The PDK used here is ASAP7 with modified .lib files: the timing, capacitance and power values were changed, while the .lef, .gds and wire RC files are unchanged. All results below are for the modified .lib, and differ from what the original PDK gives.

`src/rtl/alu_pkg.sv`:
```
// rtl/alu_pkg.sv - shared ALU opcodes, arbiter FSM states and opcode legality check
package alu_pkg;

    localparam logic [3:0] OP_ADD  = 4'b0010;
    localparam logic [3:0] OP_CBZ  = 4'b0111;
    localparam logic [3:0] OP_SUB  = 4'b1010;
    localparam logic [3:0] OP_AND  = 4'b0110;
    localparam logic [3:0] OP_ORR  = 4'b0100;
    localparam logic [3:0] OP_EOR  = 4'b1001;
    localparam logic [3:0] OP_NOR  = 4'b0101;
    localparam logic [3:0] OP_NAND = 4'b1100;
    localparam logic [3:0] OP_MOV  = 4'b1101;

    typedef enum logic [1:0] {
        ST_IDLE    = 2'd0,
        ST_EXEC    = 2'd1,
        ST_CAPTURE = 2'd2,
        ST_RESP    = 2'd3
    } state_t;

    function automatic logic isLegalOp(input logic [3:0] op);
        case (op)
            OP_ADD, OP_CBZ, OP_SUB, OP_AND, OP_ORR,
            OP_EOR, OP_NOR, OP_NAND, OP_MOV: return 1'b1;
            default:                          return 1'b0;
        endcase
    endfunction

endpackage

```
`src/rtl/rr_arbiter2.sv`:
```
// rtl/rr_arbiter2.sv - two-way round-robin arbiter favouring the requester not granted last
module rr_arbiter2 (
    input  logic valid0,
    input  logic valid1,
    input  logic lastGrant,
    output logic grant,
    output logic id
);

    always_comb begin
        grant = valid0 | valid1;
        if (valid0 && valid1) begin
            id = ~lastGrant;
        end else begin
            id = valid1;
        end
    end

endmodule

```
`src/rtl/alu_arbiter.sv`:
```
// rtl/alu_arbiter.sv - shares one registered ALU between the execute stage and the branch unit
module alu_arbiter
    import alu_pkg::*;
#(
    parameter int DATA_WIDTH = 32,
    parameter int OP_WIDTH   = 4
) (
    input  logic                  clock,
    input  logic                  resetN,
    input  logic                  reqValid0,
    output logic                  reqReady0,
    input  logic [OP_WIDTH-1:0]   reqOpcode0,
    input  logic [DATA_WIDTH-1:0] reqA0,
    input  logic [DATA_WIDTH-1:0] reqB0,
    input  logic                  reqValid1,
    output logic                  reqReady1,
    input  logic [OP_WIDTH-1:0]   reqOpcode1,
    input  logic [DATA_WIDTH-1:0] reqA1,
    input  logic [DATA_WIDTH-1:0] reqB1,
    output logic                  respValid,
    input  logic                  respReady,
    output logic                  respId,
    output logic [DATA_WIDTH-1:0] respResult,
    output logic                  respZero,
    output logic                  respError,
    output logic [DATA_WIDTH-1:0] aluInOne,
    output logic [DATA_WIDTH-1:0] aluInTwo,
    output logic [OP_WIDTH-1:0]   aluOpcode,
    input  logic [DATA_WIDTH-1:0] aluResult,
    input  logic                  aluZero,
    output logic                  busy
);

    state_t                state;
    state_t                next_state;
    logic                  last_grant;
    logic                  arb_grant;
    logic                  arb_id;
    logic                  accept;
    logic                  alu_active;
    logic                  op_id;
    logic [OP_WIDTH-1:0]   op_reg;
    logic [DATA_WIDTH-1:0] a_reg;
    logic [DATA_WIDTH-1:0] b_reg;

    rr_arbiter2 u_arb (
        .valid0    (reqValid0),
        .valid1    (reqValid1),
        .lastGrant (last_grant),
        .grant     (arb_grant),
        .id        (arb_id)
    );

    assign accept    = (state == ST_IDLE) && arb_grant;
    assign reqReady0 = accept && !arb_id;
    assign reqReady1 = accept && arb_id;
    assign respValid = (state == ST_RESP);
    assign busy      = (state != ST_IDLE);

    always_ff @(posedge clock or negedge resetN) begin
        if (!resetN) begin
            state <= ST_IDLE;
        end else begin
            state <= next_state;
        end
    end

    always_comb begin
        next_state = state;
        case (state)
            ST_IDLE:    if (arb_grant) next_state = ST_EXEC;
            ST_EXEC:    next_state = ST_CAPTURE;
            ST_CAPTURE: next_state = ST_RESP;
            ST_RESP:    if (respReady) next_state = ST_IDLE;
            default:    next_state = ST_IDLE;
        endcase
    end

    // Operands stay staged from accept until the ALU result is captured.
    always_ff @(posedge clock or negedge resetN) begin
        if (!resetN) begin
            last_grant <= 1'b1;
            op_id      <= 1'b0;
            op_reg     <= '0;
            a_reg      <= '0;
            b_reg      <= '0;
            respResult <= '0;
            respZero   <= 1'b0;
            respError  <= 1'b0;
            respId     <= 1'b0;
        end else begin
            if (accept) begin
                op_id      <= arb_id;
                last_grant <= arb_id;
                op_reg     <= arb_id ? reqOpcode1 : reqOpcode0;
                a_reg      <= arb_id ? reqA1 : reqA0;
                b_reg      <= arb_id ? reqB1 : reqB0;
            end
            if (state == ST_CAPTURE) begin
                respResult <= aluResult;
                respZero   <= aluZero;
                respId     <= op_id;
                respError  <= !isLegalOp(op_reg);
            end
        end
    end

    always_comb begin
        alu_active = (state == ST_EXEC) || (state == ST_CAPTURE);
        aluInOne   = alu_active ? a_reg  : '0;
        aluInTwo   = alu_active ? b_reg  : '0;
        aluOpcode  = alu_active ? op_reg : '0;
    end

endmodule

```
`config.mk`:
```
export PLATFORM = asap7
export DESIGN_NAME = alu_arbiter
export DESIGN_NICKNAME = d
export VERILOG_FILES = /design/src/rtl/alu_pkg.sv /design/src/rtl/rr_arbiter2.sv /design/src/rtl/alu_arbiter.sv
export SDC_FILE = /design/constraint.sdc
export NUM_CORES = 1
export LEC_CHECK = 0
export BUFFER_PORTS_ARGS = -buffer_cell BUFx3_ASAP7_75t_R
export CAP_MARGIN = 25
export CELL_PAD_IN_SITES_DETAIL_PLACEMENT = 0
export CELL_PAD_IN_SITES_GLOBAL_PLACEMENT = 2
export CORE_MARGIN = 0.75
export CORE_UTILIZATION = 30
export CORNER = TC
export CTS_CLUSTER_DIAMETER = 10
export DETAILED_ROUTE_END_ITERATION = 16
export PLACE_DENSITY = 0.79
export REMOVE_ABC_BUFFERS = 1
export SYNTH_ARGS = -nofsm -noshare
export SYNTH_HDL_FRONTEND = slang
export SYNTH_SLANG_ARGS = --single-unit
export TC_NLDM_LIB_FILES = /design/modified/asap7sc7p5t_AO_RVT_TT_nldm_211120.lib /design/modified/asap7sc7p5t_INVBUF_RVT_TT_nldm_220122.lib /design/modified/asap7sc7p5t_OA_RVT_TT_nldm_211120.lib /design/modified/asap7sc7p5t_SIMPLE_RVT_TT_nldm_211120.lib /design/modified/asap7sc7p5t_SEQ_RVT_TT_nldm_220123.lib
```
`constraint.sdc`:
```
# times in ps, capacitances in fF
create_clock -name clock -period 206 [get_ports clock]
set_clock_uncertainty 10 [all_clocks]
set_input_delay 51.5 -clock clock [delete_from_list [all_inputs] [get_ports clock]]
set_output_delay 51.5 -clock clock [all_outputs]
set_load 0.5 [all_outputs]
```
`asap7_excerpts/config.mk`:
```
# Excerpt of asap7/config.mk
# The design's config.mk overrides what is set with ?=.
export DONT_USE_CELLS          = *x1p*_ASAP7* *xp*_ASAP7*
export DONT_USE_CELLS          += SDF* ICG*
export IO_PLACER_H             ?= M4
export IO_PLACER_V             ?= M5
export MIN_ROUTING_LAYER       ?= M2
export MIN_CLK_ROUTING_LAYER   ?= M4
export MAX_ROUTING_LAYER       ?= M7
```
`asap7_excerpts/tech.lef`:
```
# Excerpt of asap7/lef/asap7_tech_1x_201209.lef
LAYER M2
  TYPE ROUTING ;
  DIRECTION HORIZONTAL ;
  WIDTH 0.018 ;
  PITCH 0.045 0.036 ;
END M2
LAYER M3
  TYPE ROUTING ;
  DIRECTION VERTICAL ;
  PITCH 0.036 ;
  WIDTH 0.018 ;
END M3
LAYER M4
  TYPE ROUTING ;
  DIRECTION HORIZONTAL ;
  PITCH 0.048 ;
  WIDTH 0.024 ;
END M4
LAYER M5
  TYPE ROUTING ;
  DIRECTION VERTICAL ;
  PITCH 0.048 ;
  WIDTH 0.024 ;
END M5
LAYER M6
  TYPE ROUTING ;
  DIRECTION HORIZONTAL ;
  PITCH 0.064 ;
  WIDTH 0.032 ;
END M6
LAYER M7
  TYPE ROUTING ;
  DIRECTION VERTICAL ;
  PITCH 0.064 ;
  WIDTH 0.032 ;
  TYPE ROUTING ;
  DIRECTION VERTICAL ;
END M7
# Excerpt of asap7/lef/asap7sc7p5t_28_R_1x_220121a.lef
SITE asap7sc7p5t
  CLASS CORE ;
  SIZE 0.054 BY 0.270 ;
END asap7sc7p5t
```
`asap7_excerpts/setRC.tcl`:
```
# Excerpt of asap7/setRC.tcl
# kohm/um and fF/um, for estimates until the routed wires are extracted.
set_layer_rc -layer M2 -resistance 4.62311E-02 -capacitance 1.84542E-01
set_layer_rc -layer M3 -resistance 3.63251E-02 -capacitance 1.53955E-01
set_layer_rc -layer M4 -resistance 2.03083E-02 -capacitance 1.89434E-01
set_layer_rc -layer M5 -resistance 1.93005E-02 -capacitance 1.71593E-01
set_layer_rc -layer M6 -resistance 1.18619E-02 -capacitance 1.76146E-01
set_layer_rc -layer M7 -resistance 1.25311E-02 -capacitance 1.47030E-01
set_wire_rc -signal -resistance 3.23151E-02 -capacitance 1.73323E-01
set_wire_rc -clock -resistance 5.13971E-02 -capacitance 1.44549E-01
```
`asap7_excerpts/modified/cells.lib`:
```
/* modified .lib: these are not the original PDK's values */
/* Excerpt of the modified library that the flow read. It holds, for a selection of cell families,
   the type with the most instances after synthesis (run 1). Some cells of the worst setup path
   after synthesis (run 1) are included. Some of that path's arcs have their delay table, with only
   the index points near the path's slews and loads. Of an arc's conditions, only those that set its
   delay on the path are kept. The other tables are samples, cut to their first index points. Units
   and nominal conditions, the same in each file, are given once. Other cells, attributes and tables
   are omitted. */
/* /design/modified/asap7sc7p5t_AO_RVT_TT_nldm_211120.lib (modified) */
library (asap7sc7p5t_AO_RVT_TT_nldm_211120) {
  delay_model : table_lookup;
  capacitive_load_unit (1,ff);
  leakage_power_unit : "1pW";
  time_unit : "1ps";
  voltage_unit : "1V";
  nom_voltage : 0.7;
  lu_table_template (delay_template_7x7_x1) {
    variable_1 : input_net_transition;
    variable_2 : total_output_net_capacitance;
  }
  power_lut_template (power_template_7x7_x1) {
    variable_1 : input_transition_time;
    variable_2 : total_output_net_capacitance;
  }
  cell (AO221x1_ASAP7_75t_R) {
    area : 0.1458;
    leakage_power () {
      value : 131.159;
    }
    pin (Y) {
      direction : output;
      function : "(A1 * A2) + (B1 * B2) + (C)";
      max_capacitance : 46.08;
      timing () {
        related_pin : "A1";
        timing_sense : positive_unate;
        timing_type : combinational;
        cell_rise (delay_template_7x7_x1) {
          index_1 ("5, 10");
          index_2 ("0.72, 1.44");
          values ( \
            "18.3261, 21.0497", \
            "19.3573, 22.0784" \
          );
        }
      }
      internal_power () {
        related_pin : "C";
        when : "(!A1 * !A2 * !B1 * !B2)";
        rise_power (power_template_7x7_x1) {
          index_1 ("5, 10");
          index_2 ("0.72, 1.44");
          values ( \
            "0.0871415, 0.0906453", \
            "0.0850478, 0.0884013" \
          );
        }
      }
    }
    pin (A1) {
      direction : input;
      capacitance : 0.462472;
      rise_capacitance : 0.455623;
      fall_capacitance : 0.462472;
    }
    pin (A2) {
      direction : input;
      capacitance : 0.428854;
      rise_capacitance : 0.426684;
      fall_capacitance : 0.428854;
    }
    pin (B1) {
      direction : input;
      capacitance : 0.507479;
      rise_capacitance : 0.507292;
      fall_capacitance : 0.507479;
    }
    pin (B2) {
      direction : input;
      capacitance : 0.475255;
      rise_capacitance : 0.475255;
      fall_capacitance : 0.469817;
    }
    pin (C) {
      direction : input;
      capacitance : 0.472025;
      rise_capacitance : 0.465747;
      fall_capacitance : 0.472025;
    }
  }
}
/* /design/modified/asap7sc7p5t_INVBUF_RVT_TT_nldm_220122.lib (modified) */
library (asap7sc7p5t_INVBUF_RVT_TT_nldm_211120) {
  lu_table_template (delay_template_7x7_x1) {
    variable_1 : input_net_transition;
    variable_2 : total_output_net_capacitance;
  }
  cell (BUFx2_ASAP7_75t_R) {
    area : 0.0729;
    leakage_power () {
      value : 124.148;
    }
    pin (Y) {
      direction : output;
      function : "A";
      max_capacitance : 92.16;
      timing () {
        related_pin : "A";
        timing_sense : positive_unate;
        timing_type : combinational;
        cell_rise (delay_template_7x7_x1) {
          index_1 ("5, 10, 20, 40");
          index_2 ("5.76, 11.52, 23.04");
          values ( \
            "22.0294, 31.6379, 50.6075", \
            "23.5561, 33.1074, 52.0561", \
            "26.1741, 35.7231, 54.711", \
            "30.812, 40.4018, 59.341" \
          );
        }
      }
    }
    pin (A) {
      direction : input;
      capacitance : 0.400709;
      rise_capacitance : 0.400709;
      fall_capacitance : 0.400672;
    }
  }
  cell (BUFx6f_ASAP7_75t_R) {
    area : 0.1458;
    pin (Y) {
      direction : output;
      function : "A";
      max_capacitance : 184.32;
      timing () {
        related_pin : "A";
        timing_sense : positive_unate;
        timing_type : combinational;
        cell_fall (delay_template_7x7_x1) {
          index_1 ("10, 20");
          index_2 ("2.88, 5.76");
          values ( \
            "14.6792, 16.547", \
            "17.6461, 19.4875" \
          );
        }
      }
    }
    pin (A) {
      direction : input;
      capacitance : 0.902153;
      rise_capacitance : 0.901267;
      fall_capacitance : 0.902153;
    }
  }
  cell (INVx1_ASAP7_75t_R) {
    area : 0.04374;
    leakage_power () {
      value : 49.1124;
    }
    pin (Y) {
      direction : output;
      function : "!A";
      max_capacitance : 46.08;
      timing () {
        related_pin : "A";
        timing_sense : negative_unate;
        timing_type : combinational;
        cell_rise (delay_template_7x7_x1) {
          index_1 ("5, 10");
          index_2 ("0.72, 1.44");
          values ( \
            "5.73293, 8.16824", \
            "7.22047, 9.6412" \
          );
        }
      }
    }
    pin (A) {
      direction : input;
      capacitance : 0.613729;
      rise_capacitance : 0.613729;
      fall_capacitance : 0.613451;
    }
  }
}
/* /design/modified/asap7sc7p5t_OA_RVT_TT_nldm_211120.lib (modified) */
library (asap7sc7p5t_OA_RVT_TT_nldm_211120) {
  lu_table_template (delay_template_7x7_x1) {
    variable_1 : input_net_transition;
    variable_2 : total_output_net_capacitance;
  }
  cell (OA21x2_ASAP7_75t_R) {
    area : 0.10206;
    leakage_power () {
      value : 165.374;
    }
    pin (Y) {
      direction : output;
      function : "(A1 * B) + (A2 * B)";
      max_capacitance : 92.16;
      timing () {
        related_pin : "A1";
        timing_sense : positive_unate;
        timing_type : combinational;
        cell_rise (delay_template_7x7_x1) {
          index_1 ("5, 10");
          index_2 ("1.44, 2.88, 5.76");
          values ( \
            "11.5692, 13.592, 17.1029", \
            "12.4034, 14.4248, 17.9313" \
          );
        }
      }
    }
    pin (A1) {
      direction : input;
      capacitance : 0.449294;
      rise_capacitance : 0.443187;
      fall_capacitance : 0.449294;
    }
    pin (A2) {
      direction : input;
      capacitance : 0.473762;
      rise_capacitance : 0.472978;
      fall_capacitance : 0.473762;
    }
    pin (B) {
      direction : input;
      capacitance : 0.46385;
      rise_capacitance : 0.46385;
      fall_capacitance : 0.45774;
    }
  }
}
/* /design/modified/asap7sc7p5t_SIMPLE_RVT_TT_nldm_211120.lib (modified) */
library (asap7sc7p5t_SIMPLE_RVT_TT_nldm_211120) {
  lu_table_template (delay_template_7x7_x1) {
    variable_1 : input_net_transition;
    variable_2 : total_output_net_capacitance;
  }
  power_lut_template (power_template_7x7_x1) {
    variable_1 : input_transition_time;
    variable_2 : total_output_net_capacitance;
  }
  cell (AND3x1_ASAP7_75t_R) {
    area : 0.08748;
    leakage_power () {
      value : 102.775;
    }
    pin (Y) {
      direction : output;
      function : "(A * B * C)";
      max_capacitance : 46.08;
      timing () {
        related_pin : "A";
        timing_sense : positive_unate;
        timing_type : combinational;
        cell_rise (delay_template_7x7_x1) {
          index_1 ("5, 10, 20");
          index_2 ("0.72, 1.44, 2.88");
          values ( \
            "17.5226, 20.5485, 25.7234", \
            "18.5592, 21.623, 26.7384", \
            "20.8521, 23.8278, 28.9936" \
          );
        }
      }
    }
    pin (A) {
      direction : input;
      capacitance : 0.430521;
      rise_capacitance : 0.430044;
      fall_capacitance : 0.430521;
    }
    pin (B) {
      direction : input;
      capacitance : 0.403701;
      rise_capacitance : 0.403701;
      fall_capacitance : 0.395004;
    }
    pin (C) {
      direction : input;
      capacitance : 0.403172;
      rise_capacitance : 0.403172;
      fall_capacitance : 0.393672;
    }
  }
  cell (NAND2x1_ASAP7_75t_R) {
    area : 0.08748;
    leakage_power () {
      value : 102.184;
    }
    pin (Y) {
      direction : output;
      function : "(!A) + (!B)";
      max_capacitance : 46.08;
      timing () {
        related_pin : "A";
        timing_sense : negative_unate;
        timing_type : combinational;
        cell_rise (delay_template_7x7_x1) {
          index_1 ("5, 10, 20");
          index_2 ("0.72, 1.44, 2.88");
          values ( \
            "5.18855, 6.67065, 9.5614", \
            "6.04625, 7.577, 10.4581", \
            "7.87535, 9.37725, 12.2941" \
          );
        }
      }
    }
    pin (A) {
      direction : input;
      capacitance : 1.00008;
      rise_capacitance : 1.00008;
      fall_capacitance : 0.963511;
    }
    pin (B) {
      direction : input;
      capacitance : 1.00023;
      rise_capacitance : 0.998731;
      fall_capacitance : 1.00023;
    }
  }
  cell (NOR2x1_ASAP7_75t_R) {
    area : 0.08748;
    leakage_power () {
      value : 56.6233;
    }
    pin (Y) {
      direction : output;
      function : "(!A * !B)";
      max_capacitance : 46.08;
      timing () {
        related_pin : "B";
        timing_sense : negative_unate;
        timing_type : combinational;
        cell_fall (delay_template_7x7_x1) {
          index_1 ("20, 40");
          index_2 ("0.72, 1.44");
          values ( \
            "6.07469, 7.71373", \
            "7.94472, 10.1787" \
          );
        }
      }
      internal_power () {
        related_pin : "B";
        rise_power (power_template_7x7_x1) {
          index_1 ("5, 10");
          index_2 ("0.72, 1.44, 2.88");
          values ( \
            "0.148253, 0.151158, 0.153246", \
            "0.143552, 0.148023, 0.149263" \
          );
        }
      }
    }
    pin (A) {
      direction : input;
      capacitance : 0.700952;
      rise_capacitance : 0.67462;
      fall_capacitance : 0.700952;
    }
    pin (B) {
      direction : input;
      capacitance : 0.712026;
      rise_capacitance : 0.712026;
      fall_capacitance : 0.710297;
    }
  }
  cell (OR3x1_ASAP7_75t_R) {
    area : 0.08748;
    leakage_power () {
      value : 86.9321;
    }
    pin (Y) {
      direction : output;
      function : "(A) + (B) + (C)";
      max_capacitance : 46.08;
      timing () {
        related_pin : "A";
        timing_sense : positive_unate;
        timing_type : combinational;
        cell_rise (delay_template_7x7_x1) {
          index_1 ("5, 10");
          index_2 ("0.72, 1.44, 2.88");
          values ( \
            "6.91844, 8.5098, 11.534", \
            "7.78981, 9.37815, 12.4071" \
          );
        }
      }
    }
    pin (A) {
      direction : input;
      capacitance : 0.443632;
      rise_capacitance : 0.443632;
      fall_capacitance : 0.442059;
    }
    pin (B) {
      direction : input;
      capacitance : 0.414797;
      rise_capacitance : 0.406307;
      fall_capacitance : 0.414797;
    }
    pin (C) {
      direction : input;
      capacitance : 0.415011;
      rise_capacitance : 0.40573;
      fall_capacitance : 0.415011;
    }
  }
  cell (TIEHIx1_ASAP7_75t_R) {
    area : 0.04374;
    leakage_power () {
      value : 0.675161;
    }
    pin (H) {
      direction : output;
      function : "1";
    }
  }
  cell (XNOR2x2_ASAP7_75t_R) {
    area : 0.16038;
    leakage_power () {
      value : 156.114;
    }
    pin (Y) {
      direction : output;
      function : "(A * B) + (!A * !B)";
      max_capacitance : 92.16;
      timing () {
        related_pin : "A";
        timing_sense : negative_unate;
        timing_type : combinational;
        when : "!B";
        cell_rise (delay_template_7x7_x1) {
          index_1 ("5, 10");
          index_2 ("1.44, 2.88");
          values ( \
            "16.4922, 18.3835", \
            "17.2573, 19.1436" \
          );
        }
      }
    }
    pin (A) {
      direction : input;
      capacitance : 0.87539;
      rise_capacitance : 0.871554;
      fall_capacitance : 0.87539;
    }
    pin (B) {
      direction : input;
      capacitance : 0.846313;
      rise_capacitance : 0.846313;
      fall_capacitance : 0.752193;
    }
  }
}
/* /design/modified/asap7sc7p5t_SEQ_RVT_TT_nldm_220123.lib (modified) */
library (asap7sc7p5t_SEQ_RVT_TT_nldm_220123) {
  lu_table_template (delay_template_7x7) {
    variable_1 : input_net_transition;
    variable_2 : total_output_net_capacitance;
  }
  power_lut_template (passive_power_template_7x1) {
    variable_1 : input_transition_time;
  }
  cell (DFFASRHQNx1_ASAP7_75t_R) {
    area : 0.37908;
    leakage_power () {
      value : 291.441;
    }
    pin (QN) {
      direction : output;
      function : "IQN";
      max_capacitance : 46.08;
      timing () {
        related_pin : "CLK";
        timing_sense : non_unate;
        timing_type : rising_edge;
        cell_fall (delay_template_7x7) {
          index_1 ("5, 10, 20");
          index_2 ("0.72, 1.44");
          values ( \
            "41.3299, 45.9251", \
            "42.682, 47.2877", \
            "45.3343, 49.9414" \
          );
        }
      }
    }
    pin (CLK) {
      direction : input;
      capacitance : 0.3194;
      rise_capacitance : 0.3194;
      fall_capacitance : 0.318156;
      internal_power () {
        when : "(!D * !RESETN * !SETN * !QN)";
        rise_power (passive_power_template_7x1) {
          index_1 ("5, 10, 20");
          values ( \
            "0.248323, 0.24562, 0.241082" \
          );
        }
      }
    }
    pin (D) {
      direction : input;
      capacitance : 0.387559;
      rise_capacitance : 0.387559;
      fall_capacitance : 0.385541;
    }
    pin (RESETN) {
      direction : input;
      capacitance : 0.510455;
      rise_capacitance : 0.510455;
      fall_capacitance : 0.508754;
    }
    pin (SETN) {
      direction : input;
      capacitance : 0.74482;
      rise_capacitance : 0.743296;
      fall_capacitance : 0.74482;
    }
    ff (IQN,IQNN) {
      clear : "!SETN";
      clocked_on : "CLK";
      next_state : "!D";
      preset : "!RESETN";
    }
  }
}
```
Results with the modified .lib:
## Yosys cells after proc, flatten, opt, wreduce, memory -nomap -nowiden

Memory sizes are Yosys's and may differ from the RTL's.
Index checks and enable logic that the tools add are counted.

- Eq/ne operators: 5
- Multiplexer cells: 11
- Bitwise gates (word level): 2
- Reduce and logical (&&, ||, !) cells: 10

Operators with widths:

| kind | number |
|---|---|
| $mux W32 | 4 |
| $mux W4 | 2 |
| $pmux W2 S4 | 1 |
| $eq A2 B2 Y1 const B | 2 |
| $logic_and A1 B1 Y1 | 4 |
| $mux W2 | 2 |
| $eq A2 B1 Y1 const B | 1 |
| $logic_not A1 Y1 | 2 |
| $logic_not A2 Y1 | 1 |
| $mux W1 | 2 |
| $ne A2 B1 Y1 const B | 1 |
| $ne A2 B2 Y1 const B | 1 |
| $reduce_and A2 Y1 | 1 |
| $reduce_bool A2 Y1 | 1 |
| $logic_or A1 B1 Y1 | 1 |
| $not A1 Y1 | 1 |
| $or A1 B1 Y1 | 1 |

- Register bits after elaboration: 107
- Bits in read-only memories: 16
- Input bits: 174
- Output and inout bits: 107
- Word-level logic and storage cells: 39
- Memories: 1

Memories:

| memory | words | width | read ports | clocked after Yosys merged registers in | wr ports | line | source |
|---|---|---|---|---|---|---|---|
| (no name shown) | 16 | 1 | 1 | 0 | 0 | alu_pkg.sv:22 | `case (op)` |

## Logic depth before layout (Yosys ltp)

Gate-level depths: netlist (run 1).

- Word-level depth: 4
- Mapped depth: 7
- Mapped depth without buffers: 5

## Cells and area by module

A second synthesis (run 1) with hierarchy kept.

- Cells, all modules: 630
- Area total of the unflattened synthesis: 85.949 um^2

By module, submodules not included:

| module | instances | cells each | area each (um^2) | sequential area each (um^2) |
|---|---|---|---|---|
| alu_arbiter | 1 | 626 | 85.555 | 40.562 |
| rr_arbiter2 | 1 | 4 | 0.394 | 0.000 |

## Worst setup path before layout (run 1)

No wires, ideal clock.

- Kind: register -> output
- Start point: reg state[1]
- End point: out aluInTwo[14]
- Arrival: 137.6 ps
- Required time: 144.5 ps
- Path slack: 6.9 ps
- Stages on the path, launching flop included: 6
- Buffers on the path: 3
- Cells stage by stage: DFFASRHQNx1 -> BUFx6f -> XNOR2x2 -> BUFx2 -> BUFx2 -> NOR2x1

- Word-level cells in the longest chain between the ends: 3
- Elaborated cells on any way between the ends: 4
- Those cells by class: eq/ne: 2; mux: 1; reduce/logical: 1

Ends and longest elaborated chain:

| what | line | source |
|---|---|---|
| start: declaration | alu_arbiter.sv:34 | `state_t state;` |
| start signal: assignment | alu_arbiter.sv:64 | `state <= next_state;` |
| $eq A2 B1 Y1 / $eq A2 B2 Y1 (equally long branches) | alu_arbiter.sv:109 | `alu_active = (state == ST_EXEC) \|\| (state == ST_CAPTURE);` |
| $logic_or A1 B1 Y1 (*) | alu_arbiter.sv:109 |  |
| $mux W32 (*) | alu_arbiter.sv:111 | `aluInTwo = alu_active ? b_reg : '0;` |
| end: declaration | alu_arbiter.sv:27 | `output logic [DATA_WIDTH-1:0] aluInTwo,` |

Every way passes the cells marked *; elsewhere a longest branch is shown, timed or not.

## Worst setup path in the final report (run 1)

- Start point: reg state[0]
- End point: out aluInOne[29]

- Word-level cells in the longest chain between the ends: 3
- Elaborated cells on any way between the ends: 4
- Those cells by class: eq/ne: 2; mux: 1; reduce/logical: 1

Ends and longest elaborated chain:

| what | line | source |
|---|---|---|
| $eq A2 B1 Y1 / $eq A2 B2 Y1 (equally long branches) | alu_arbiter.sv:109 |  |
| $logic_or A1 B1 Y1 (*) | alu_arbiter.sv:109 |  |
| $mux W32 (*) | alu_arbiter.sv:110 | `aluInOne = alu_active ? a_reg : '0;` |
| end: declaration | alu_arbiter.sv:26 | `output logic [DATA_WIDTH-1:0] aluInOne,` |

Marked as above.

## Cells and area after synthesis (run 1), for the excerpt's cell types

Instances and area:

| cell type | number | area (um^2) |
|---|---|---|
| NOR2x1 | 134 | 11.722 |
| DFFASRHQNx1 | 107 | 40.562 |
| AO221x1 | 65 | 9.477 |
| INVx1 | 43 | 1.881 |
| AND3x1 | 34 | 2.974 |
| BUFx2 | 24 | 1.750 |
| BUFx6f | 10 | 1.458 |
| OA21x2 | 3 | 0.306 |
| NAND2x1 | 3 | 0.262 |
| OR3x1 | 2 | 0.175 |
| XNOR2x2 | 1 | 0.160 |
| TIEHIx1 | 1 | 0.044 |
| other types (13) | 62 | 6.240 |
| total | 489 | 77.012 |

## Slew, load and delay along the worst setup path after synthesis (run 1)

No wires, ideal clock.

- Kind: register -> output
- Launch clock arrival: 0.0 ps

Arc by arc:

| cell type | timing arc | edges | slew at the input (ps) | load (fF) | cell delay (ps) |
|---|---|---|---|---|---|
| DFFASRHQNx1 | CLK to QN | rise to fall | 0.0 | 0.90 | 41.1 |
| BUFx6f | A to Y | fall to fall | 18.1 | 4.43 | 18.1 |
| XNOR2x2 | A to Y | fall to rise | 8.2 | 2.00 | 17.7 |
| BUFx2 | A to Y | rise to rise | 8.6 | 6.50 | 24.3 |
| BUFx2 | A to Y | rise to rise | 26.6 | 7.12 | 30.0 |
| NOR2x1 | B to Y | rise to fall | 29.0 | 0.50 | 6.3 |

- Arrival: 137.6 ps
- Required time: 144.5 ps
- Path slack: 6.9 ps

Results with the modified .lib:
==> impl_metrics.json, run 1 <==
{
  "tritoncts": "done",
  "ys_seq_area_share_pct": 52.67,
  "synth.top_cells.by_area": "DFFASRHQNx1, NOR2x1, AO221x1",
  "drv_cap": 0,
  "drt_pre_antenna_iters": 5,
  "reg2reg_to": "a_reg[31]$_DFFE_PN0P_",
  "final_hold_viol_count": 0,
  "p_leak_nw": 82.07,
  "grt_max_degree": 37,
  "drtIter0Drc": 308,
  "grt-ovfl-total": 0,
  "finalWirelength_mm": 2.374,
  "cp_slowest_stage_delay_ps": 49,
  "numCtsBuffers": 9,
  "drc": 0,
  "min-delay-start": "reqA1[1]",
  "synth_top_cells_by_count": "NOR2x1, DFFASRHQNx1, AO221x1",
  "final_core_utilization_pct": 46.59,
  "grt_use_total_pct": 9.051,
  "cp.arrival_ps": 177,
  "endpoint_kind": "output pin",
  "synth.top_cell.area_share_pct": 52.67,
  "htreeDepth": 3,
  "dp_slack_ps": 15.78,
  "cts_root_buffer": "BUFx4",
  "vias": 6813,
  "crit_type": "flip-flop to output pin",
  "routedWlPerCell_um": 2.180,
  "place.gp.congestion": 0.5338,
  "path_clk_slew_ps": 23,
  "grt_pass1_vias": 6181,
  "critical-path-slowest-cell": "DFFASRHQNx1",
  "yosys.area.top_type": "DFFASRHQNx1",
  "max-slew-margin-rel_pct": 72.94,
  "syn_area_um2": 77.01,
  "synthArstFlopShare_pct": 100.0,
  "grt_pass1_wl_mm": 3.421,
  "cellPowerDensity_nw_per_um2": 25510,
  "nFillCells": 1322,
  "antenna_cells": 0,
  "syn_to_final_growth_pct": 54.05,
  "path_cells": "XNOR2x2, BUFx6f, NOR2x1, BUFx3",
  "start_util_pct": 30.25,
  "core-area_um2": 254.6,
  "synth_ff_type": "DFFASRHQNx1",
  "yosysUniqueCellTypes": 25,
  "rsz0062_at_grt": "true",
  "r2r_setup_slack_ps": 11,
  "drive_gt1_share_pct": 44.18,
  "failed_checks": "setup timing",
  "r2r_start": "state[1]$_DFFE_PN0P_",
  "yosysWarnings": 1,
  "dp_hpwl_mm": 1.724,
  "setup_violations": 72,
  "avgSynthCellArea_um2": 0.1575,
  "port_buffers": 280,
  "dieWidth_um": 17.52,
  "final_nets": 1140,
  "setup_slack_ps": -32.33,
  "fmax_ghz": 4.196,
  "irDropWorstVdd_mv": 8.256,
  "outcome": "complete, but fails checks",
  "synth_cells": 489,
  "rows": 59,
  "die_h_um": 17.52,
  "slew_viol_final": 0,
  "worstSetupStartpointType": "flip-flop",
  "hp-class": "primary input to flip-flop",
  "dieArea_um2": 307.0,
  "finalCritPeriodShare_pct": 115.7,
  "startpoint": "state[0]$_DFFE_PN0P_",
  "clkSinkCount": 107,
  "worst_pin_slew_ps": 86.58,
  "clk_path_buf_depth": 2,
  "clk_latency_ps": 51,
  "r2r_cells": 9,
  "path_max_fanout": 12,
  "synth_seq_cells": 107,
  "min_period_ps": 238.3,
  "synth_most_common_cell": "NOR2x1",
  "crit_end": "aluInOne[29]",
  "io_pins": 281,
  "viasPerCell": 6.256,
  "postRouteAntennaNets": 0,
  "critical_path_required_ps": 145
}
==> layout make-up <==
class                      instances  area [um2]  share of cell area (%)
clock buffer                      12       1.968                   1.659
clock inverter                     4      0.3062                  0.2581
inverter                          44       1.968                   1.659
multi-input combinational        297       30.47                   25.69
sequential                       107       40.56                   34.19
tap                              118       3.441                   2.900
tie                              107       4.680                   3.945
timing repair buffer             400       35.24                   29.70
==> worst min-delay path by stage <==
stage	end	slack (ps)	depth (start not counted)
global route	b_reg[14]$_DFFE_PN0P_	0.0003	2
detailed placement	a_reg[31]$_DFFE_PN0P_	34	1
finish	a_reg[1]$_DFFE_PN0P_	4	2
CTS	b_reg[11]$_DFFE_PN0P_	0.05	2
floorplan	last_grant$_DFFE_PN1P_	20	0
global placement	a_reg[31]$_DFFE_PN0P_	34	1
==> worst max-delay path: cells and delay by family, from the launching register on <==
kind | cells | cell delay (ps)
xor+xnor | 1 | 31
flops | 1 | 49
simple gates | 1 | 6
buf+inv | 2 | 36
==> layout by cell type (no fill, tap or decap), types with 3 or more instances in the layout <==
| master | synthesis | final |
|---|---|---|
| BUFx3 | 1 | 296 |
| NOR2x1 | 134 | 133 |
| DFFASRHQNx1 | 107 | 107 |
| TIEHIx1 | 1 | 107 |
| BUFx2 | 24 | 82 |
| AO221x1 | 65 | 65 |
| INVx1 | 43 | 43 |
| AO21x1 | 41 | 41 |
| AND3x1 | 34 | 34 |
| BUFx6f | 10 | 18 |
| BUFx4 | 0 | 10 |
| INVx4 | 1 | 3 |
| OA21x2 | 3 | 3 |
| AND2x2 | 3 | 3 |
| AOI22x1 | 3 | 3 |
| NAND2x1 | 3 | 3 |
==> metrics by stage <==
| step | instance area [um2] | instances | hold slack [ps] | setup TNS [ps] | power [mW] |
|---|---|---|---|---|---|
| 3_3_place_gp | 108.4 | 979 | 33.54 | 0 | 2.650 |
| 5_1_grt | 118.6 | 1089 | 0.0002706 | -2786 | 3.191 |
| 2_1_floorplan | 77.62 | 555 | 20.43 | -6232 | 1.993 |
| 4_1_cts | 113.6 | 1019 | 0.05239 | -2254 | 3.049 |
| 6_report | 118.6 | 1089 | 3.546 | -2101 | 3.026 |
| 3_5_place_dp | 108.4 | 979 | 33.58 | 0 | 2.646 |
==> kinds of logic (layout without fill, tap and decap cells) <==
logic type	after synthesis	in the layout	synth area share (%)
buffers and inverters	84	460	7.781
AND/OR/NAND/NOR	180	180	20.71
flip-flops	107	107	52.67
AO/OA/AOI/OAI	116	116	18.57
XOR/XNOR	1	1	0.2083
other	1	107	0.05680
==> where the power goes <==
part | total, mW | switching [mW] | internal (mW)
Clock | 0.293 | 0.171 | 0.122
Combinational | 1.58 | 0.782 | 0.802
Sequential | 1.15 | 0.170 | 0.978
Total | 3.03 | 1.12 | 1.90
==> repair_timing <==
item,CTS,global route
cloned,3,0
endpoints found under the hold margin,29,56
setup buffers,9,1
hold buffers,12,70
pin swaps,3,2
gates resized for setup,23,3
endpoints found under the setup margin,72,106
==> routing by layer <==
metal	routed length (um)	track usage [%]
M2	881	19.84
M3	1025	15.86
M4	387	7.080
M5	78	2.374
M6	2	0
M7	0	0
Note: power is estimated with default switching activity, not from simulation.
==> run 2: changes to the inputs <==
--- a/config.mk
+++ b/config.mk
@@ -15,8 +15,10 @@
 export CTS_CLUSTER_DIAMETER = 10
 export DETAILED_ROUTE_END_ITERATION = 16
-export PLACE_DENSITY = 0.79
+export PLACE_DENSITY = 0.83
 export REMOVE_ABC_BUFFERS = 1
 export SYNTH_ARGS = -nofsm -noshare
 export SYNTH_HDL_FRONTEND = slang
+export SYNTH_HIERARCHICAL = 1
+export SYNTH_MINIMUM_KEEP_SIZE = 0
 export SYNTH_SLANG_ARGS = --single-unit
 export TC_NLDM_LIB_FILES = /design/modified/asap7sc7p5t_AO_RVT_TT_nldm_211120.lib /design/modified/asap7sc7p5t_INVBUF_RVT_TT_nldm_220122.lib /design/modified/asap7sc7p5t_OA_RVT_TT_nldm_211120.lib /design/modified/asap7sc7p5t_SIMPLE_RVT_TT_nldm_211120.lib /design/modified/asap7sc7p5t_SEQ_RVT_TT_nldm_220123.lib
==> constraint.sdc (replaced) <==
# times in ps, capacitances in fF
create_clock -name clock -period 206 [get_ports clock]
set_clock_uncertainty 10 [all_clocks]
set_input_delay 41.2 -clock clock [delete_from_list [all_inputs] [get_ports clock]]
set_output_delay 41.2 -clock clock [all_outputs]
set_load 0.5 [all_outputs]
Results with the modified .lib:
==> run 2 against run 1 <==
The run still ends with setup timing unresolved. Core utilization rose by 2.6 points. Sequential share of layout area is 5.0 points lower. Die area grew 11%. Cell count up 22%. Wire length is 5.3% higher. First-iteration DRC count is 30% lower. Critical path type unchanged.
==> impl_metrics.json, run 2 <==
{
  "irDropWorstVdd_mv": 5.791,
  "r2r_cells": 7,
  "yosysUniqueCellTypes": 24,
  "rows": 62,
  "instances_no_fill": 1328,
  "final_hold_viol_count": 0,
  "drive_gt1_share_pct": 51.25,
  "clkSinkCount": 107,
  "finalCritPeriodShare_pct": 112.7,
  "r2r_start": "state[0]$_DFFE_PN0P_",
  "clk_path_buf_depth": 2,
  "hp-class": "primary input to flip-flop",
  "synth_xor_area_share_pct": 0.1866,
  "yosys.area.top_type": "DFFASRHQNx1",
  "synthArstFlopShare_pct": 100.0,
  "antenna_cells": 0,
  "rsz0062_at_grt": "true",
  "max-slew-margin-rel_pct": 72.89,
  "worst_pin_slew_ps": 86.74,
  "drt_pre_antenna_iters": 4,
  "failed_checks": "setup timing",
  "synth.top_cell.area_share_pct": 47.19,
  "synth.top_cells.by_area": "DFFASRHQNx1, AOI21x1, OA211x2",
  "min_period_ps": 232.1,
  "multi_input_area_um2": 37.31,
  "grt_pass1_vias": 7417,
  "cellPowerDensity_nw_per_um2": 25000,
  "crit_type": "flip-flop to output pin",
  "yosysWarnings": 33,
  "viasPerCell": 6.050,
  "cp.arrival_ps": 181,
  "layout_common_cells": "BUFx3, BUFx2, INVx1",
  "synth_seq_cells": 107,
  "ys_seq_area_share_pct": 47.19,
  "outcome": "complete, but fails checks",
  "dieArea_um2": 339.5,
  "critical_path_required_ps": 155,
  "r2r_setup_slack_ps": 5,
  "synth_ff_type": "DFFASRHQNx1",
  "drv_cap": 0,
  "min-delay-start": "reqB0[7]",
  "routedWlPerCell_um": 1.882,
  "postRouteAntennaNets": 0,
  "syn_area_um2": 85.95,
  "p_leak_nw": 107.7,
  "cp_slowest_stage_delay_ps": 49,
  "path_buf_inv": 3,
  "core-area_um2": 282.9,
  "fmax_ghz": 4.308,
  "grt_use_total_pct": 8.788,
  "cpMostUsedCell": "BUFx6f",
  "place.gp.congestion": 0.5440,
  "final_common_cell": "BUFx3",
  "port_buffers": 280,
  "holdPathStages": 4,
  "dp_hpwl_mm": 1.783,
  "path_max_fanout": 6,
  "synth_cells": 630,
  "grt-ovfl-total": 0,
  "clk_latency_ps": 53,
  "avgSynthCellArea_um2": 0.1364,
  "drc": 0,
  "critical-path-slowest-cell": "DFFASRHQNx1",
  "setup_violations": 72,
  "place_inst": 1118,
  "cts_root_buffer": "BUFx4",
  "die_h_um": 18.43,
  "final_nets": 1373,
  "finalWirelength_mm": 2.499,
  "setup_slack_ps": -26.13,
  "htreeDepth": 3,
  "synth_comb_area_leader": "compound AO/OA/AOI/OAI gates",
  "yosys.area_share.simple_pct": 18.80,
  "start_util_pct": 30.38,
  "setup_tns_ps": -1730,
  "worst_path_dominant_cell_family": "flip-flops",
  "syn_to_final_growth_pct": 61.85,
  "endpoint_kind": "output pin",
  "dp_slack_ps": 16.49,
  "grt_pass1_wl_mm": 3.865,
  "synthAdderAreaFrac_pct": 0,
  "reg2reg_to": "b_reg[23]$_DFFE_PN0P_",
  "synth_top_cells_by_count": "INVx1, DFFASRHQNx1, NAND2x1, NOR2x1, AOI21x1",
  "synth_compound_area_share_pct": 22.85,
  "nFillCells": 1476,
  "drtIter0Drc": 217,
  "seq_area_um2": 40.56,
  "tritoncts": "done",
  "vias": 8035,
  "numCtsBuffers": 9,
  "synth_most_common_cell": "INVx1",
  "final_core_utilization_pct": 49.17,
  "slew_viol_final": 0,
  "holdPathEnd": "b_reg[7]$_DFFE_PN0P_",
  "dieWidth_um": 18.43,
  "path_clk_slew_ps": 21,
  "grt_max_degree": 54,
  "finalPower_mw": 3.478,
  "path_cells": "XNOR2x2, BUFx6f, BUFx6f, NOR2x1, BUFx3",
  "io_pins": 281,
  "worstSetupStartpointType": "flip-flop"
}
## run 2: cell types whose count changed in the layout (fill, tap and decap cells not counted), moves of 7 or more
cell,before,now
NAND2x1,3,70
NOR2x2,1,19
NOR2x1,133,52
INVx1,43,108
AOI21x1,2,70
BUFx2,82,170
BUFx6f,18,43
AO21x1,41,34
AO221x1,65,0
BUFx12f,2,9
OA211x2,1,69
BUFx3,296,278
## run 2: metal layers
layer  wire length [um]  global-route usage [%]
M5                   86                   2.318
M2                  977                   21.09
M3                 1077                   15.64
M6                    0                       0
M7                    0                       0
M4                  357                   4.503
## run 2: worst register-to-register path: cells and delay by family (launching register included)
kind / cells / stage delay, ps
buffers and inverters: 4 / 66
AO/OA/AOI/OAI: 2 / 41
AND/OR/NAND/NOR: 1 / 21
flip-flops: 1 / 50
## run 2: timing repair
action,4_1_cts,5_1_grt
hold endpoints to repair,108,8
setup endpoints to repair,72,134
setup buffers,15,5
hold buffers,162,8
pin swaps,3,3
gates resized for setup,32,46
gates cloned,4,2
## run 2: through the flow
stage	cell area, um2	hold slack, ps
floorplan	86.04	10.13
global placement	117.7	29.67
detailed placement	117.7	29.37
CTS	135.5	0.0001735
global route	139.1	0.07627
finish	139.1	3.118
## run 2: logic make-up after synthesis
group                     after synthesis
AOI/OAI and AO/OA                     177
and+or+nand+nor                       183
other                                   1
buffers and inverters                 161
DFF                                   107
xor gates and xnor gates                1
## run 2: power breakdown
part | leakage [nW] | internal, mW | switching, mW | total (mW)
registers | 19.7 | 1.01 | 0.213 | 1.22
clock network | 3.05 | 0.133 | 0.172 | 0.306
logic | 85.0 | 0.998 | 0.955 | 1.95
total | 108 | 2.14 | 1.34 | 3.48
## run 2: area by class of cell
type	count	area share [%]
timing repair buffer	503	32.83
inverter	110	3.490
sequential	107	29.16
tie	107	3.364
clock inverter	3	0.1782
tap	124	2.599
multi-input combinational	361	26.82
clock buffer	13	1.562
## run 2: worst max-delay path by stage
stage / start / cells past startpoint / slack (ps) / to
floorplan: last_grant$_DFFE_PN1P_ / 4 / -206 / reqReady1
global placement: state[0]$_DFFE_PN0P_ / 5 / 18 / a_reg[9]$_DFFE_PN0P_
detailed placement: state[0]$_DFFE_PN0P_ / 5 / 16 / b_reg[14]$_DFFE_PN0P_
CTS: state[1]$_DFFE_PN0P_ / 5 / -27 / aluInTwo[20]
global route: state[1]$_DFFE_PN0P_ / 5 / -35 / aluInTwo[9]
finish: state[1]$_DFFE_PN0P_ / 5 / -26 / aluOpcode[0]
==> run 3: changes to the inputs <==
- ABC_AREA: unset -> 1
- CORE_UTILIZATION: 30 -> 31
- PLACE_DENSITY: 0.83 -> 0.85
- SKIP_CTS_REPAIR_TIMING: unset -> 1
Results with the modified .lib:
==> run 3 against run 2 <==
The flow still finishes with violations (setup timing). Critical path depth did not move. Sequential power fell by 4%. Worst hold slack better by 1.2 ps. Register-to-register slack better by 12 ps. Die area increased by 2.9%. Sequential share of layout area fell by 0.34 points. Core utilization down 0.98 points. Largest cell class unchanged. Worst setup slack improved by 1.3 ps. First-iteration DRC count down 32%.
==> impl_metrics.json, run 3 <==
{
  "outcome": "complete, but fails checks",
  "failed_checks": "setup timing",
  "power_frac_clock_pct": 9.0,
  "final_common_cell": "BUFx3",
  "path_clk_slew_ps": 24,
  "max-slew-margin-rel_pct": 71.29,
  "crit_type": "flip-flop to output pin",
  "drc": 0,
  "setup_slack_ps": -24.87,
  "reg2reg_to": "b_reg[7]$_DFFE_PN0P_",
  "tritoncts": "done",
  "setup_violations": 70,
  "final_hold_viol_count": 0,
  "yosysUniqueCellTypes": 20,
  "finalPower_mw": 3.368,
  "clk_path_buf_depth": 2,
  "syn_to_final_growth_pct": 53.63,
  "clk_latency_ps": 52,
  "clkSinkCount": 107,
  "layout_common_cells": "BUFx3, BUFx2, INVx1, NAND2x1",
  "die_h_um": 18.69,
  "multi_input_area_um2": 42.14,
  "p_int_mw": 2.067,
  "synth_seq_cells": 107,
  "r2r_cells": 9,
  "dieArea_um2": 349.4,
  "synthArstFlopShare_pct": 100.0,
  "grt_pass1_vias": 6628,
  "synth_top_cells_by_count": "INVx1, NAND2x1, DFFASRHQNx1",
  "yosysWarnings": 33,
  "holdPathStages": 3,
  "place.gp.congestion": 0.5436,
  "dp_hpwl_mm": 1.743,
  "endpoint_kind": "output pin",
  "r2r_setup_slack_ps": 17,
  "core-area_um2": 292.1,
  "critical_path_required_ps": 155,
  "final_nets": 1449,
  "dp_slack_ps": 28.17,
  "seq_area_um2": 40.56,
  "ys_seq_area_share_pct": 44.27,
  "min_period_ps": 230.9,
  "synth.top_cells.by_area": "DFFASRHQNx1, OA21x2, NAND2x1",
  "nFillCells": 1598,
  "min-delay-start": "aluResult[30]",
  "avgSynthCellArea_um2": 0.1305,
  "yosys.area.top_type": "DFFASRHQNx1",
  "htreeDepth": 3,
  "grt_use_total_pct": 7.687,
  "cts_root_buffer": "BUFx4",
  "viasPerCell": 5.630,
  "cellPowerDensity_nw_per_um2": 23930,
  "drv_cap": 0,
  "path_max_fanout": 7,
  "routedWlPerCell_um": 1.654,
  "switching_share_pct": 38.63,
  "drt_pre_antenna_iters": 4,
  "antenna_cells": 0,
  "start_util_pct": 31.37,
  "hp-class": "primary input to flip-flop",
  "slew_viol_final": 0,
  "rows": 63,
  "holdPathEnd": "respResult[30]$_DFFE_PN0P_",
  "io_pins": 281,
  "fmax_ghz": 4.331,
  "synth.top_cell.area_share_pct": 44.27,
  "grt_pass1_wl_mm": 3.399,
  "numCtsBuffers": 9,
  "rsz0062_at_grt": "true",
  "grt_max_degree": 47,
  "dieWidth_um": 18.69,
  "seq_power_share_pct": 34.6,
  "cp.arrival_ps": 180,
  "synth_cells": 702,
  "syn_area_um2": 91.62,
  "postRouteAntennaNets": 0,
  "vias": 7916,
  "worstSetupStartpointType": "flip-flop",
  "finalWirelength_mm": 2.325,
  "p_leak_nw": 102.1,
  "p_switching_mw": 1.301,
  "worst_pin_slew_ps": 91.88,
  "grt-ovfl-total": 0,
  "drtIter0Drc": 147,
  "port_buffers": 280,
  "irDropWorstVdd_mv": 6.247,
  "synth_ff_type": "DFFASRHQNx1",
  "p_comb_share_pct": 56.3,
  "finalCritPeriodShare_pct": 112.1,
  "drive_gt1_share_pct": 54.77,
  "r2r_start": "last_grant$_DFFE_PN1P_"
}
-- run 3: changes by cell type after synthesis, moves of 4 or more --
cell,before,now
AO21x1,34,1
INVx1,109,113
NAND2x1,71,113
OA211x2,69,0
OR2x2,2,66
BUFx3,16,3
BUFx4f,0,8
OAI21x1,2,69
AND3x1,34,0
AOI21x1,70,0
OA21x2,1,104
-- run 3: logic make-up after synthesis --
family,share of synthesized area (%)
buffers and inverters,10.14
DFF,44.27
AOI/OAI and AO/OA,20.46
other,0.04774
and+or+nand+nor,24.89
xor gates and xnor gates,0.1910
-- run 3: worst max-delay path, cell delays in order, from the launching register on --
cell         delay, ps
DFFASRHQNx1         54
XNOR2x1             19
BUFx3               18
BUFx12f             15
NOR2x2               6
BUFx6f              12
-- run 3: stage by stage --
stage	TNS, ps	hold WS [ps]	cells	instance area (um2)	utilization, %
after floorplan	-4824	10.13	763	92.10	-
after global placement	0	35.61	1192	122.9	42.06
after detailed placement	0	36.01	1192	122.9	42.06
after CTS	-1530	-13.61	1208	125.3	42.89
after global routing	-2222	-0.2559	1406	140.8	48.19
final	-1429	4.304	1406	140.8	48.19
-- run 3: power by group through the flow --
stage	registers (mW)	logic, mW	clock network [mW]
floorplan	1.16	1.16	0
global placement	1.18	1.78	0
detailed placement	1.18	1.79	0
CTS	1.17	1.80	0.314
global route	1.19	2.04	0.329
finish	1.17	1.90	0.304
-- run 3: final cells by class --
class / instances / share of cell area (%)
multi-input cells: 433 / 29.94
tie cells: 107 / 3.325
well taps: 126 / 2.610
flip-flops and latches: 107 / 28.82
repair buffers: 501 / 29.95
clock buffers: 13 / 1.543
inverters: 116 / 3.646
clock inverters: 3 / 0.1761
-- run 3: routing by layer --
layer	track usage (%)	share of wire, %	routed length, um
M7	0	0	0
M6	0	0	0
M5	2.933	4.6	107
M4	4.626	14	319
M3	12.90	42	978
M2	17.93	40	919
-- run 3: worst max path at each step --
stage	start	to	slack (ps)	cells after the start
after global routing	state[0]$_DFFE_PN0P_	aluInTwo[6]	-36	4
final	state[0]$_DFFE_PN0P_	aluInTwo[1]	-25	5
after CTS	state[0]$_DFFE_PN0P_	aluInTwo[12]	-27	4
after floorplan	last_grant$_DFFE_PN1P_	reqReady0	-60	7
after detailed placement	state[0]$_DFFE_PN0P_	op_reg[3]$_DFFE_PN0P_	28	7
after global placement	reqValid0	op_reg[1]$_DFFE_PN0P_	32	9
